### src/rtl/memory_access_cycle.sv
// MEM pipeline stage: runs loads/stores over a req/ack data bus, holds the M-W buffer,
// stalls upstream while a transfer is outstanding and aborts transfers that exceed TIMEOUT.
module memory_access_cycle #(
    parameter int          TIMEOUT  = 16,
    parameter logic [31:0] NOP_INSN = 32'h68000000
) (
    input  logic        clk,
    input  logic        rst,
    input  logic [31:0] pc_M,
    input  logic [31:0] alu_result_M,
    input  logic [31:0] rd2_M,
    input  logic [31:0] instruction_M,
    input  logic        isLd_M,
    input  logic        isSt_M,
    input  logic        isWb_M,
    input  logic        isCall_M,
    input  logic [3:0]  RD_M,
    input  logic [3:0]  ra_M,
    input  logic [31:0] mem_rdata,
    input  logic        mem_ack,
    output logic        mem_req,
    output logic        mem_we,
    output logic [31:0] mem_addr,
    output logic [31:0] mem_wdata,
    output logic        stall_M,
    output logic [31:0] data_M_fwd,
    output logic [31:0] memory_data_out,
    output logic        mem_err,
    output logic [31:0] pc_W,
    output logic [31:0] alu_result_W,
    output logic [31:0] ld_result_W,
    output logic [31:0] instruction_W,
    output logic        isLd_W,
    output logic        isWb_W,
    output logic        isCall_W,
    output logic [3:0]  RD_W,
    output logic [3:0]  ra_W
);

    typedef enum logic {S_IDLE, S_WAIT} state_t;

    typedef struct packed {
        logic [31:0] pc;
        logic [31:0] alu;
        logic [31:0] ld;
        logic [31:0] insn;
        logic        isLd;
        logic        isWb;
        logic        isCall;
        logic [3:0]  rd;
        logic [3:0]  ra;
    } wbuf_t;

    localparam logic [7:0] TMO = 8'(TIMEOUT);

    function automatic wbuf_t bubble();
        wbuf_t b;
        b      = '0;
        b.insn = NOP_INSN;
        return b;
    endfunction

    function automatic logic [7:0] sat_inc(input logic [7:0] v);
        return (v == 8'hFF) ? v : v + 8'd1;
    endfunction

    state_t      state_q, state_d;
    logic [7:0]  cnt_q, cnt_d;
    logic        err_q, err_d;
    wbuf_t       w_q, w_d;
    wbuf_t       hold_q, hold_d;
    logic [31:0] hold_wdata_q, hold_wdata_d;
    wbuf_t       m_ins;
    logic        is_mem;

    // A simultaneous ld+st is a store, so the effective load flag excludes stores.
    assign m_ins = '{pc: pc_M, alu: alu_result_M, ld: 32'd0, insn: instruction_M,
                     isLd: isLd_M & ~isSt_M, isWb: isWb_M, isCall: isCall_M,
                     rd: RD_M, ra: ra_M};
    assign is_mem = isLd_M | isSt_M;

    always_comb begin
        state_d      = state_q;
        cnt_d        = cnt_q;
        err_d        = err_q;
        hold_d       = hold_q;
        hold_wdata_d = hold_wdata_q;
        w_d          = bubble();
        mem_req      = 1'b0;
        mem_we       = 1'b0;
        mem_addr     = 32'd0;
        mem_wdata    = 32'd0;
        stall_M      = 1'b0;
        case (state_q)
            S_IDLE: begin
                if (is_mem) begin
                    mem_req   = 1'b1;
                    mem_we    = isSt_M;
                    mem_addr  = alu_result_M;
                    mem_wdata = rd2_M;
                    if (mem_ack) begin
                        w_d    = m_ins;
                        w_d.ld = m_ins.isLd ? mem_rdata : 32'd0;
                    end else begin
                        stall_M      = 1'b1;
                        hold_d       = m_ins;
                        hold_wdata_d = rd2_M;
                        state_d      = S_WAIT;
                        cnt_d        = 8'd1;
                    end
                end else begin
                    w_d = m_ins;
                end
            end
            S_WAIT: begin
                // Transfer is driven entirely from the hold registers; M is frozen.
                mem_req   = 1'b1;
                mem_we    = ~hold_q.isLd;
                mem_addr  = hold_q.alu;
                mem_wdata = hold_wdata_q;
                if (mem_ack) begin
                    w_d     = hold_q;
                    w_d.ld  = hold_q.isLd ? mem_rdata : 32'd0;
                    state_d = S_IDLE;
                    cnt_d   = 8'd0;
                end else if (cnt_q < TMO) begin
                    stall_M = 1'b1;
                    cnt_d   = sat_inc(cnt_q);
                end else begin
                    err_d   = 1'b1;
                    w_d     = hold_q;
                    w_d.ld  = 32'd0;
                    if (hold_q.isLd) w_d.isWb = 1'b0;
                    state_d = S_IDLE;
                    cnt_d   = 8'd0;
                end
            end
            default: state_d = S_IDLE;
        endcase
    end

    always_ff @(posedge clk) begin
        if (!rst) begin
            state_q <= S_IDLE;
            cnt_q   <= 8'd0;
            err_q   <= 1'b0;
            w_q     <= bubble();
        end else begin
            state_q <= state_d;
            cnt_q   <= cnt_d;
            err_q   <= err_d;
            w_q     <= w_d;
        end
    end

    always_ff @(posedge clk) begin
        hold_q       <= hold_d;
        hold_wdata_q <= hold_wdata_d;
    end

    assign data_M_fwd      = alu_result_M;
    assign memory_data_out = w_q.ld;
    assign mem_err         = err_q;
    assign pc_W            = w_q.pc;
    assign alu_result_W    = w_q.alu;
    assign ld_result_W     = w_q.ld;
    assign instruction_W   = w_q.insn;
    assign isLd_W          = w_q.isLd;
    assign isWb_W          = w_q.isWb;
    assign isCall_W        = w_q.isCall;
    assign RD_W            = w_q.rd;
    assign ra_W            = w_q.ra;

endmodule
### config.mk
export PLATFORM = asap7
export DESIGN_NAME = memory_access_cycle
export DESIGN_NICKNAME = d
export VERILOG_FILES = /design/src/rtl/memory_access_cycle.sv
export SDC_FILE = /design/constraint.sdc
export NUM_CORES = 1
export LEC_CHECK = 0
export BUFFER_PORTS_ARGS = -buffer_cell BUFx4_ASAP7_75t_R
export CAP_MARGIN = 20
export CORE_ASPECT_RATIO = 0.9
export CORE_MARGIN = 1.2
export CORE_UTILIZATION = 40
export CORNER = BC
export CTS_BUF_LIST = BUFx4_ASAP7_75t_R BUFx8_ASAP7_75t_R
export DETAILED_ROUTE_END_ITERATION = 12
export MAX_ROUTING_LAYER = M5
export PLACE_DENSITY = 0.77
export SYNTH_ARGS = -nofsm -noshare
export SYNTH_HDL_FRONTEND = slang
export SYNTH_SLANG_ARGS = --single-unit
### constraint.sdc
# times in ps, capacitances in fF
create_clock -name clk -period 200 [get_ports clk]
set_input_delay 20 -clock clk [delete_from_list [all_inputs] [get_ports clk]]
set_output_delay 20 -clock clk [all_outputs]
set_load 5 [all_outputs]
==> results of run 1 <==
-- critical path: stages, from the launching register on --
cell and delay, ps:
DFFHQNx1 43, INVx3 17, NOR2x2 22, BUFx6f 22
AO22x1 22, BUFx6f 16
-- final cells by class --
type	instances	area share [%]
clock inverter	7	0.188
sequential	285	31.6
timing repair buffer	957	34.0
clock buffer	49	3.04
tap	144	1.60
inverter	282	4.71
multi-input combinational	628	24.9
-- path summary, 6_finish.rpt --
| kind | startpoint | end |
|---|---|---|
| setup reg to reg | state_q | hold_wdata_q[18] |
| hold reg to reg | cnt_q[3] | cnt_q[3] |
| hold / removal | isWb_M | isWb_W |
| setup / recovery | state_q | mem_wdata[22] |
-- synth_stat cells (all sizes together) (4+ instances only) --
master	count
DFFHQN	285
AO21	144
OR2	6
NOR2	145
AND2	137
OAI21	4
AO22	166
OR3	4
BUF	148
OA21	4
INV	282
-- report_power, final --
group	internal (W)	total, W	switching, W	leakage (nW)
clock network	0.00103	0.00181	0.000781	7.18
registers	0.00251	0.00267	0.000159	45.3
logic	0.00105	0.00188	0.000836	111
total	0.00459	0.00637	0.00178	164
-- layer usage --
layer | share of wire (%) | global-route usage [%] | wire length (µm)
M2 | 35 | 21.6 | 1820
M3 | 48 | 21.0 | 2470
M4 | 13 | 4.77 | 664
M5 | 4.3 | 3.04 | 220
M6 | 0 | - | 0
M7 | 0 | - | 0
-- registers in the layout, summed over array words and instances (netlist names) --
register,count
RD_W,4
instruction_W,32
ra_W,4
mem_err,1
hold_wdata_q,32
state_q,1
hold_q,107
pc_W,32
alu_result_W,32
cnt_q,5
isCall_W,1
ld_result_W,32
isWb_W,1
isLd_W,1
-- cells by family (layout without fill, tap and decap cells) --
family                 count (synthesis)  in the layout  synth area share [%]
AND/OR/NAND/NOR                      301            302                  15.2
flip-flops                           285            285                  47.9
AO/OA/AOI/OAI                        326            326                  21.8
buffers and inverters                430           1295                  15.1
-- stage by stage --
step	utilization (%)	instance area, µm²	setup TNS, ps	hold WS, ps	cells
floorplan	-	174	0	23.0	1342
global placement	50.3	214	0	36.4	1817
detailed placement	50.3	214	0	37.0	1817
CTS	59.4	253	-1676	-22.9	2261
global route	61.9	263	-2293	-0.393	2352
finish	61.9	263	-1648	2.82	2352
-- what timing repair did --
item,4_1_cts,5_1_grt
setup buffers,7,6
endpoints found under the hold margin,280,86
setup endpoints to repair,66,131
pin swaps,16,36
hold buffers,378,76
gates resized for setup,94,145
cloned,3,11
==> flow_metrics.env, run 1 <==
export IMPL_ys_flop_type="DFFHQNx1"
export IMPL_multi_input_area_um2=65.5
export IMPL_cp_start_kind="register"
export IMPL_num_rows=72
export IMPL_grt_max_degree=48
export IMPL_drive_gt1_share_pct=60.5
export IMPL_ys_warn_count=1
export IMPL_port_buffers=445
export IMPL_critPathCaptureType="output pin"
export IMPL_cts_made_buffers=35
export IMPL_area_growth_synth_to_final_pct=51.5
export IMPL_tightest_slew_ps=101
export IMPL_clock_latency_ps=62
export IMPL_nets=2364
export IMPL_finalWorstPathRequiredPeriod_ps=231
export IMPL_syn_avg_cell_area_um2=0.129
export IMPL_grt_pass1_wl_mm=7.20
export IMPL_maxCapViolCount=0
export IMPL_grt_pass1_vias=13900
export IMPL_syn_inst=1342
export IMPL_top_level_ports=446
export IMPL_final_antenna_net_count=0
export IMPL_synth_area_leaders="DFFHQNx1, AO22x1, NOR2x1"
export IMPL_track_usage_pct=13.4
export IMPL_avgRoutedWirePerCell_um=2.20
export IMPL_vias=14700
export IMPL_clock_root_buffer="BUFx8"
export IMPL_drt_iter0_markers=190
export IMPL_dp_hpwl_mm=3.12
export IMPL_violations="negative setup slack"
export IMPL_start_util_pct=40.8
export IMPL_die_y_um=22.2
export IMPL_drt_total_wl_mm=5.18
export IMPL_outcome="finished, violations left"
export IMPL_arrival_ps=211
export IMPL_slew_violations=0
export IMPL_place_gp_congestion=0.586
export IMPL_cts_sinks=285
export IMPL_core_um2=425
export IMPL_finClkSkew_ps=3.74
export IMPL_finalHoldViolCount=0
export IMPL_ys_ff_latch=285
export IMPL_rsz0062_at_grt="yes"
export IMPL_rrSetupSlack_ps=-5
export IMPL_setup_viol=70
export IMPL_dr_pass1_iters=4
export IMPL_htreeDepth=2
export IMPL_crit_path_max_fanout=9
export IMPL_fmax_ghz=4.33
export IMPL_peakVddDrop_mv=11.2
export IMPL_cp_required_ps=180
export IMPL_drc_errors=0
export IMPL_hold_depth=4
export IMPL_slew_headroom_pct=68.4
export IMPL_leakagePower_nw=164
export IMPL_ys_types=28
export IMPL_syn_num_nets=1517
export IMPL_cts_clk_slew_worst_paths_ps=12
export IMPL_async_reset_ff_share_pct=0
export IMPL_clock_path_buffers=3
export IMPL_via_per_inst=6.25
export IMPL_post_route_worst_setup_slack_ps=-31.1
export IMPL_n_antenna_cell=0
export IMPL_regArea_um2=83.1
export IMPL_finalCritPeriodShare_pct=116
export IMPL_layout_commonest_cell="BUFx2"
export IMPL_cts_tree="built"
export IMPL_synth_area_um2=174
export IMPL_fp_dieW_um=24.4
export IMPL_yosys_area_top_type="DFFHQNx1"
export IMPL_grt_overflow=0
export IMPL_hp_class="input pin to register"
export IMPL_layout_common_cells="BUFx2, BUFx4, DFFHQNx1, INVx1, NOR2x1"
export IMPL_power_total_w=0.00637
export IMPL_r2r_cells=6
export IMPL_crit_type="register to output pin"
export IMPL_dpl_worst_slack_ps=11.6
export IMPL_dieArea_um2=540
export IMPL_yosysSeqAreaShare_pct=47.9
export IMPL_p_per_area_nw_per_um2=24200
export IMPL_final_fill_count=1676
export IMPL_yosysTopAreaCellShare_pct=47.9
Power figures use the tool's default switching activity.
==> run 2, diff against run 1 <==
--- a/config.mk
+++ b/config.mk
@@ -15,6 +15,8 @@
 export DETAILED_ROUTE_END_ITERATION = 12
 export MAX_ROUTING_LAYER = M5
 export PLACE_DENSITY = 0.77
+export RECOVER_POWER = 100
+export REMOVE_ABC_BUFFERS = 1
 export SYNTH_ARGS = -nofsm -noshare
 export SYNTH_HDL_FRONTEND = slang
 export SYNTH_SLANG_ARGS = --single-unit
==> run 2 against run 1 <==
The flow still finishes with violations (negative setup slack). Combinational power increased by 7%. Via count increased by 3.8%. Sequential share of layout area decreased by 1.6 points. Routed wire length increased by 8.1%. Worst hold slack improved by 0.73 ps. Final area increased by 5.3%.
==> flow_metrics.env, run 2 (synthesized netlist as in run 1, its figures left out) <==
export IMPL_tightest_slew_ps=81.3
export IMPL_slew_headroom_pct=74.6
export IMPL_setup_viol=247
export IMPL_arrival_ps=211
export IMPL_dpl_worst_slack_ps=12.8
export IMPL_via_per_inst=6.39
export IMPL_area_growth_synth_to_final_pct=59.5
export IMPL_layout_common_cells="BUFx2, BUFx4, DFFHQNx1, INVx1, AND2x2"
export IMPL_grt_pass1_vias=14000
export IMPL_cts_tree="built"
export IMPL_outcome="finished, violations left"
export IMPL_cts_made_buffers=34
export IMPL_drc_errors=0
export IMPL_finClkSkew_ps=3.77
export IMPL_cts_clk_slew_worst_paths_ps=12
export IMPL_start_util_pct=40.8
export IMPL_top_level_ports=446
export IMPL_crit_type="register to output pin"
export IMPL_finalCritPeriodShare_pct=116
export IMPL_finalHoldViolCount=0
export IMPL_avgRoutedWirePerCell_um=2.34
export IMPL_slowest_stage="DFFHQNx1"
export IMPL_final_fill_count=1527
export IMPL_cp_required_ps=180
export IMPL_clock_path_buffers=3
export IMPL_core_um2=425
export IMPL_path_delay_family="buffers and inverters"
export IMPL_dieArea_um2=540
export IMPL_cp_depth=6
export IMPL_nets=2398
export IMPL_max_stage_delay_ps=41
export IMPL_die_y_um=22.2
export IMPL_worstPathCellList="INVx2 > NOR2x2 > BUFx6f > BUFx12f > AO22x1 > BUFx4f"
export IMPL_track_usage_pct=13.5
export IMPL_cp_start_kind="register"
export IMPL_largest_register="hold_q"
export IMPL_peakVddDrop_mv=15.5
export IMPL_vias=15300
export IMPL_grt_busiest_layer="M2"
export IMPL_regArea_um2=83.1
export IMPL_maxCapViolCount=0
export IMPL_n_antenna_cell=0
export IMPL_clock_latency_ps=61
export IMPL_crit_path_max_fanout=25
export IMPL_final_antenna_net_count=0
export IMPL_fmax_ghz=4.32
export IMPL_place_gp_congestion=0.584
export IMPL_drt_iter0_markers=209
export IMPL_drive_gt1_share_pct=65.0
export IMPL_leakagePower_nw=175
export IMPL_finalWorstPathRequiredPeriod_ps=231
export IMPL_hold_depth=4
export IMPL_final_core_util_pct=65.1
export IMPL_htreeDepth=2
export IMPL_clock_root_buffer="BUFx8"
export IMPL_largest_register_ff_count=107
export IMPL_num_rows=72
export IMPL_layout_commonest_cell="BUFx2"
export IMPL_m3_usage_pct=20.6
export IMPL_p_per_area_nw_per_um2=23600
export IMPL_grt_pass1_wl_mm=7.28
export IMPL_critPathCaptureType="output pin"
export IMPL_dp_hpwl_mm=3.10
export IMPL_grt_overflow=0
export IMPL_m2_usage_pct=21.7
export IMPL_m4_usage_pct=5.32
export IMPL_violations="negative setup slack"
export IMPL_post_route_worst_setup_slack_ps=-31.4
export IMPL_multi_input_area_um2=71.4
export IMPL_dr_pass1_iters=4
export IMPL_rsz0062_at_grt="yes"
export IMPL_hp_class="input pin to register"
export IMPL_grt_max_degree=65
export IMPL_cts_sinks=285
export IMPL_drt_total_wl_mm=5.59
export IMPL_fp_dieW_um=24.4
export IMPL_slew_violations=0
export IMPL_r2r_cells=9
export IMPL_port_buffers=445
export IMPL_path_buf_inv=4
run 2: changes by cell type in the layout (fill, tap and decap cells not counted), sizes merged:
cell  before   now
BUF     1006  1043
INV      289   288
NOR2     146   145
run 2: routing by layer:
layer / wire (µm) / vias to the layer above
M3: 2750 / 1123
M2: 1910 / 8003
M5: 215 / 0
M1: - / 5890
M7: 0 / -
M4: 721 / 234
M6: 0 / 0
run 2: stage by stage:
| step | std cells | setup TNS, ps | total power, W | cell area, µm² | hold WS (ps) |
|---|---|---|---|---|---|
| after floorplan | 1194 | -59565 | 0.00369 | 160 | 19.5 |
| after global placement | 1825 | 0 | 0.00417 | 214 | 36.7 |
| after detailed placement | 1825 | 0 | 0.00419 | 214 | 36.8 |
| after CTS | 2272 | -1707 | 0.00616 | 255 | -4.15 |
| after global routing | 2387 | -5503 | 0.00667 | 277 | 0.0307 |
| final | 2387 | -4213 | 0.00652 | 277 | 3.55 |
run 2: worst register-to-register path: stages (launching register included):
cell      delay [ps]
DFFHQNx1          41
BUFx3             18
BUFx2             19
BUFx6f            16
OA211x2           38
BUFx6f            19
BUFx12f           13
BUFx12f           32
NOR2x2            12
AO21x2            13
run 2: report_power, final:
part	leakage (nW)	total (W)	internal, W	switching [W]
registers	45.3	0.00273	0.00251	0.000216
clock network	6.88	0.00179	0.000998	0.000790
logic	123	0.00201	0.00113	0.000876
run 2: final timing paths:
check / endpoint / startpoint / slack [ps]
worst max-delay path: mem_wdata[28] / state_q / -31
worst min-delay path: hold_q[120] / pc_M[13] / 4
worst max register to register: hold_q[112] / state_q / -28
worst min register to register: mem_err / mem_err / 37
run 2: cell type report:
cell class / count / area share [%]
inverter: 282 / 4.47
tap: 144 / 1.52
clock inverter: 6 / 0.147
sequential: 285 / 30.0
clock buffer: 50 / 2.82
multi-input combinational: 627 / 25.8
timing repair buffer: 993 / 35.2
run 2: what timing repair did:
item / in CTS / in global routing
gates cloned: 3 / 35
pin swaps: 5 / 26
endpoints found under the hold margin: 280 / 65
hold buffers: 379 / 65
gates resized for setup: 127 / 274
setup buffers: 9 / 17
endpoints found under the setup margin: 66 / 208
==> run 3, diff against run 2 <==
--- a/config.mk
+++ b/config.mk
@@ -9,12 +9,12 @@
 export CAP_MARGIN = 20
 export CORE_ASPECT_RATIO = 0.9
 export CORE_MARGIN = 1.2
-export CORE_UTILIZATION = 40
+export CORE_UTILIZATION = 50
 export CORNER = BC
 export CTS_BUF_LIST = BUFx4_ASAP7_75t_R BUFx8_ASAP7_75t_R
 export DETAILED_ROUTE_END_ITERATION = 12
 export MAX_ROUTING_LAYER = M5
-export PLACE_DENSITY = 0.77
+export PLACE_DENSITY = 0.79
 export RECOVER_POWER = 100
 export REMOVE_ABC_BUFFERS = 1
 export SYNTH_ARGS = -nofsm -noshare
==> run 3 against run 2 <==
Global-route usage increased by 2.9 points. Critical endpoint is now mem_wdata[9]. Die area is 18% lower. The flow still finishes with violations (negative setup slack). Via count grew 4.9%. Routed wire length grew 4.3%. Non-clock buffer count is 62 higher. Largest cell class unchanged. Sequential power is 1% lower. Combinational power is 2% lower. Total power down 1.7%. Sequential share of layout area rose by 0.65 points. Clock-buffer cell count up 4. Utilization increased by 15 points. Clock skew rose by 1.1 ps.
==> flow_metrics.env, run 3 (synthesized netlist as in run 1, its figures left out) <==
export IMPL_dr_wl_m3_mm=2.83
export IMPL_clock_latency_ps=69
export IMPL_fmax_ghz=4.03
export IMPL_port_buffers=445
export IMPL_dr_wl_m4_um=891
export IMPL_largest_register_ff_count=107
export IMPL_internal_power_w=0.00461
export IMPL_final_fill_count=1065
export IMPL_grt_pass1_wl_mm=7.32
export IMPL_cts_clk_slew_worst_paths_ps=13
export IMPL_p_per_area_nw_per_um2=23600
export IMPL_clock_path_buffers=3
export IMPL_power_share_switching_pct=28.1
export IMPL_largest_register="hold_q"
export IMPL_dr_pass1_iters=4
export IMPL_cts_sinks=285
export IMPL_die_y_um=20.1
export IMPL_multi_input_area_um2=66.4
export IMPL_comb_power_share_pct=30.7
export IMPL_switchingPower_w=0.00180
export IMPL_layout_common_cells="BUFx2, BUFx4, DFFHQNx1, INVx1, AO22x1"
export IMPL_finalCritPeriodShare_pct=124
export IMPL_finalHoldViolCount=0
export IMPL_grt_overflow=0
export IMPL_cts_tree="built"
export IMPL_cp_required_ps=180
export IMPL_p_clk_share_pct=27.4
export IMPL_drt_iter0_markers=302
export IMPL_htreeDepth=2
export IMPL_drt_total_wl_mm=5.83
export IMPL_regArea_um2=83.1
export IMPL_maxCapViolCount=0
export IMPL_outcome="finished, violations left"
export IMPL_start_util_pct=51.4
export IMPL_critPathCaptureType="output pin"
export IMPL_post_route_worst_setup_slack_ps=-48.0
export IMPL_power_total_w=0.00641
export IMPL_dp_hpwl_mm=3.11
export IMPL_hold_depth=5
export IMPL_top_level_ports=446
export IMPL_r2r_cells=10
export IMPL_vias=16000
export IMPL_final_core_util_pct=80.2
export IMPL_nets=2461
export IMPL_via_per_inst=6.58
export IMPL_p_seq_share_pct=41.9
export IMPL_peakVddDrop_mv=6.82
export IMPL_rsz0062_at_grt="yes"
export IMPL_final_antenna_net_count=0
export IMPL_n_antenna_cell=0
export IMPL_crit_type="register to output pin"
export IMPL_area_growth_synth_to_final_pct=56.2
export IMPL_setup_viol=156
export IMPL_num_rows=64
export IMPL_dpl_worst_slack_ps=17.7
export IMPL_grt_pass1_vias=14100
export IMPL_track_usage_pct=16.4
export IMPL_tightest_slew_ps=66.6
export IMPL_cts_made_buffers=34
export IMPL_fp_dieW_um=22.0
export IMPL_timing_hold_ws_ps=4.36
export IMPL_layout_commonest_cell="BUFx2"
export IMPL_drive_gt1_share_pct=60.9
export IMPL_finalWorstPathRequiredPeriod_ps=248
export IMPL_core_um2=338
export IMPL_route_layer_m2_wl_mm=1.86
export IMPL_drc_errors=0
export IMPL_avgRoutedWirePerCell_um=2.40
export IMPL_slew_violations=0
export IMPL_fin_setup_tns_ps=-3550
export IMPL_place_gp_congestion=0.607
export IMPL_clock_root_buffer="BUFx4"
export IMPL_violations="negative setup slack"
export IMPL_crit_path_max_fanout=16
export IMPL_hp_class="input pin to register"
export IMPL_arrival_ps=228
export IMPL_slew_headroom_pct=79.2
export IMPL_cp_start_kind="register"
export IMPL_dieArea_um2=442
export IMPL_finClkSkew_ps=4.90
export IMPL_leakagePower_nw=169
export IMPL_grt_max_degree=67
## run 3: changes by cell type in the layout (fill, tap and decap cells not counted), sizes merged
cell   change
OA211      +1
INV        -6
BUF       +66
## run 3: critical path, cell delays in order, from the launching register on
cell      delay (ps)
DFFHQNx2          46
INVx3             11
BUFx6f            13
NOR2x2            15
BUFx12f           18
AO22x1            24
BUFx4             22
## run 3: final timing paths
kind / end / slack, ps / startpoint
min: ld_result_W[4] / 4 / mem_rdata[4]
max: mem_wdata[9] / -48 / state_q
max reg2reg: ld_result_W[2] / -23 / state_q
min reg2reg: mem_err / 39 / mem_err
## run 3: stage by stage
stage	std cells	cell area [µm²]
after detailed placement	1810	214
after global placement	1810	214
after CTS	2243	251
after floorplan	1194	160
after global routing	2432	271
final	2432	271
## run 3: layer usage
metal / vias to the layer above / part of all wire [%] / GRT usage, %
M7: - / 0 / -
M6: 0 / 0 / -
M5: 0 / 4.3 / 3.21
M4: 240 / 15 / 6.22
M3: 1427 / 48 / 25.1
M2: 8314 / 32 / 27.4
M1: 6017 / - / -
## run 3: what timing repair did
action | in CTS | in global routing
setup endpoints to repair | 66 | 100
pin swaps | 1 | 14
setup buffers | 2 | 36
resized for setup | 65 | 130
hold buffers | 375 | 166
gates cloned | 2 | 10
endpoints found under the hold margin | 285 | 121
## run 3: area by class of cell
cell class	instances	area share, %
clock buffers	54	2.97
inverters	282	4.57
multi-input cells	628	24.5
flip-flops and latches	285	30.7
well taps	128	1.38
repair buffers	1055	35.9
## run 3: power by group through the flow
stage               registers [W]  logic [W]  clock network [W]
floorplan                 0.00271   0.000975                  0
global placement          0.00272    0.00145                  0
detailed placement        0.00272    0.00146                  0
CTS                       0.00267    0.00173            0.00175
global route              0.00270    0.00203            0.00182
finish                    0.00269    0.00197            0.00176
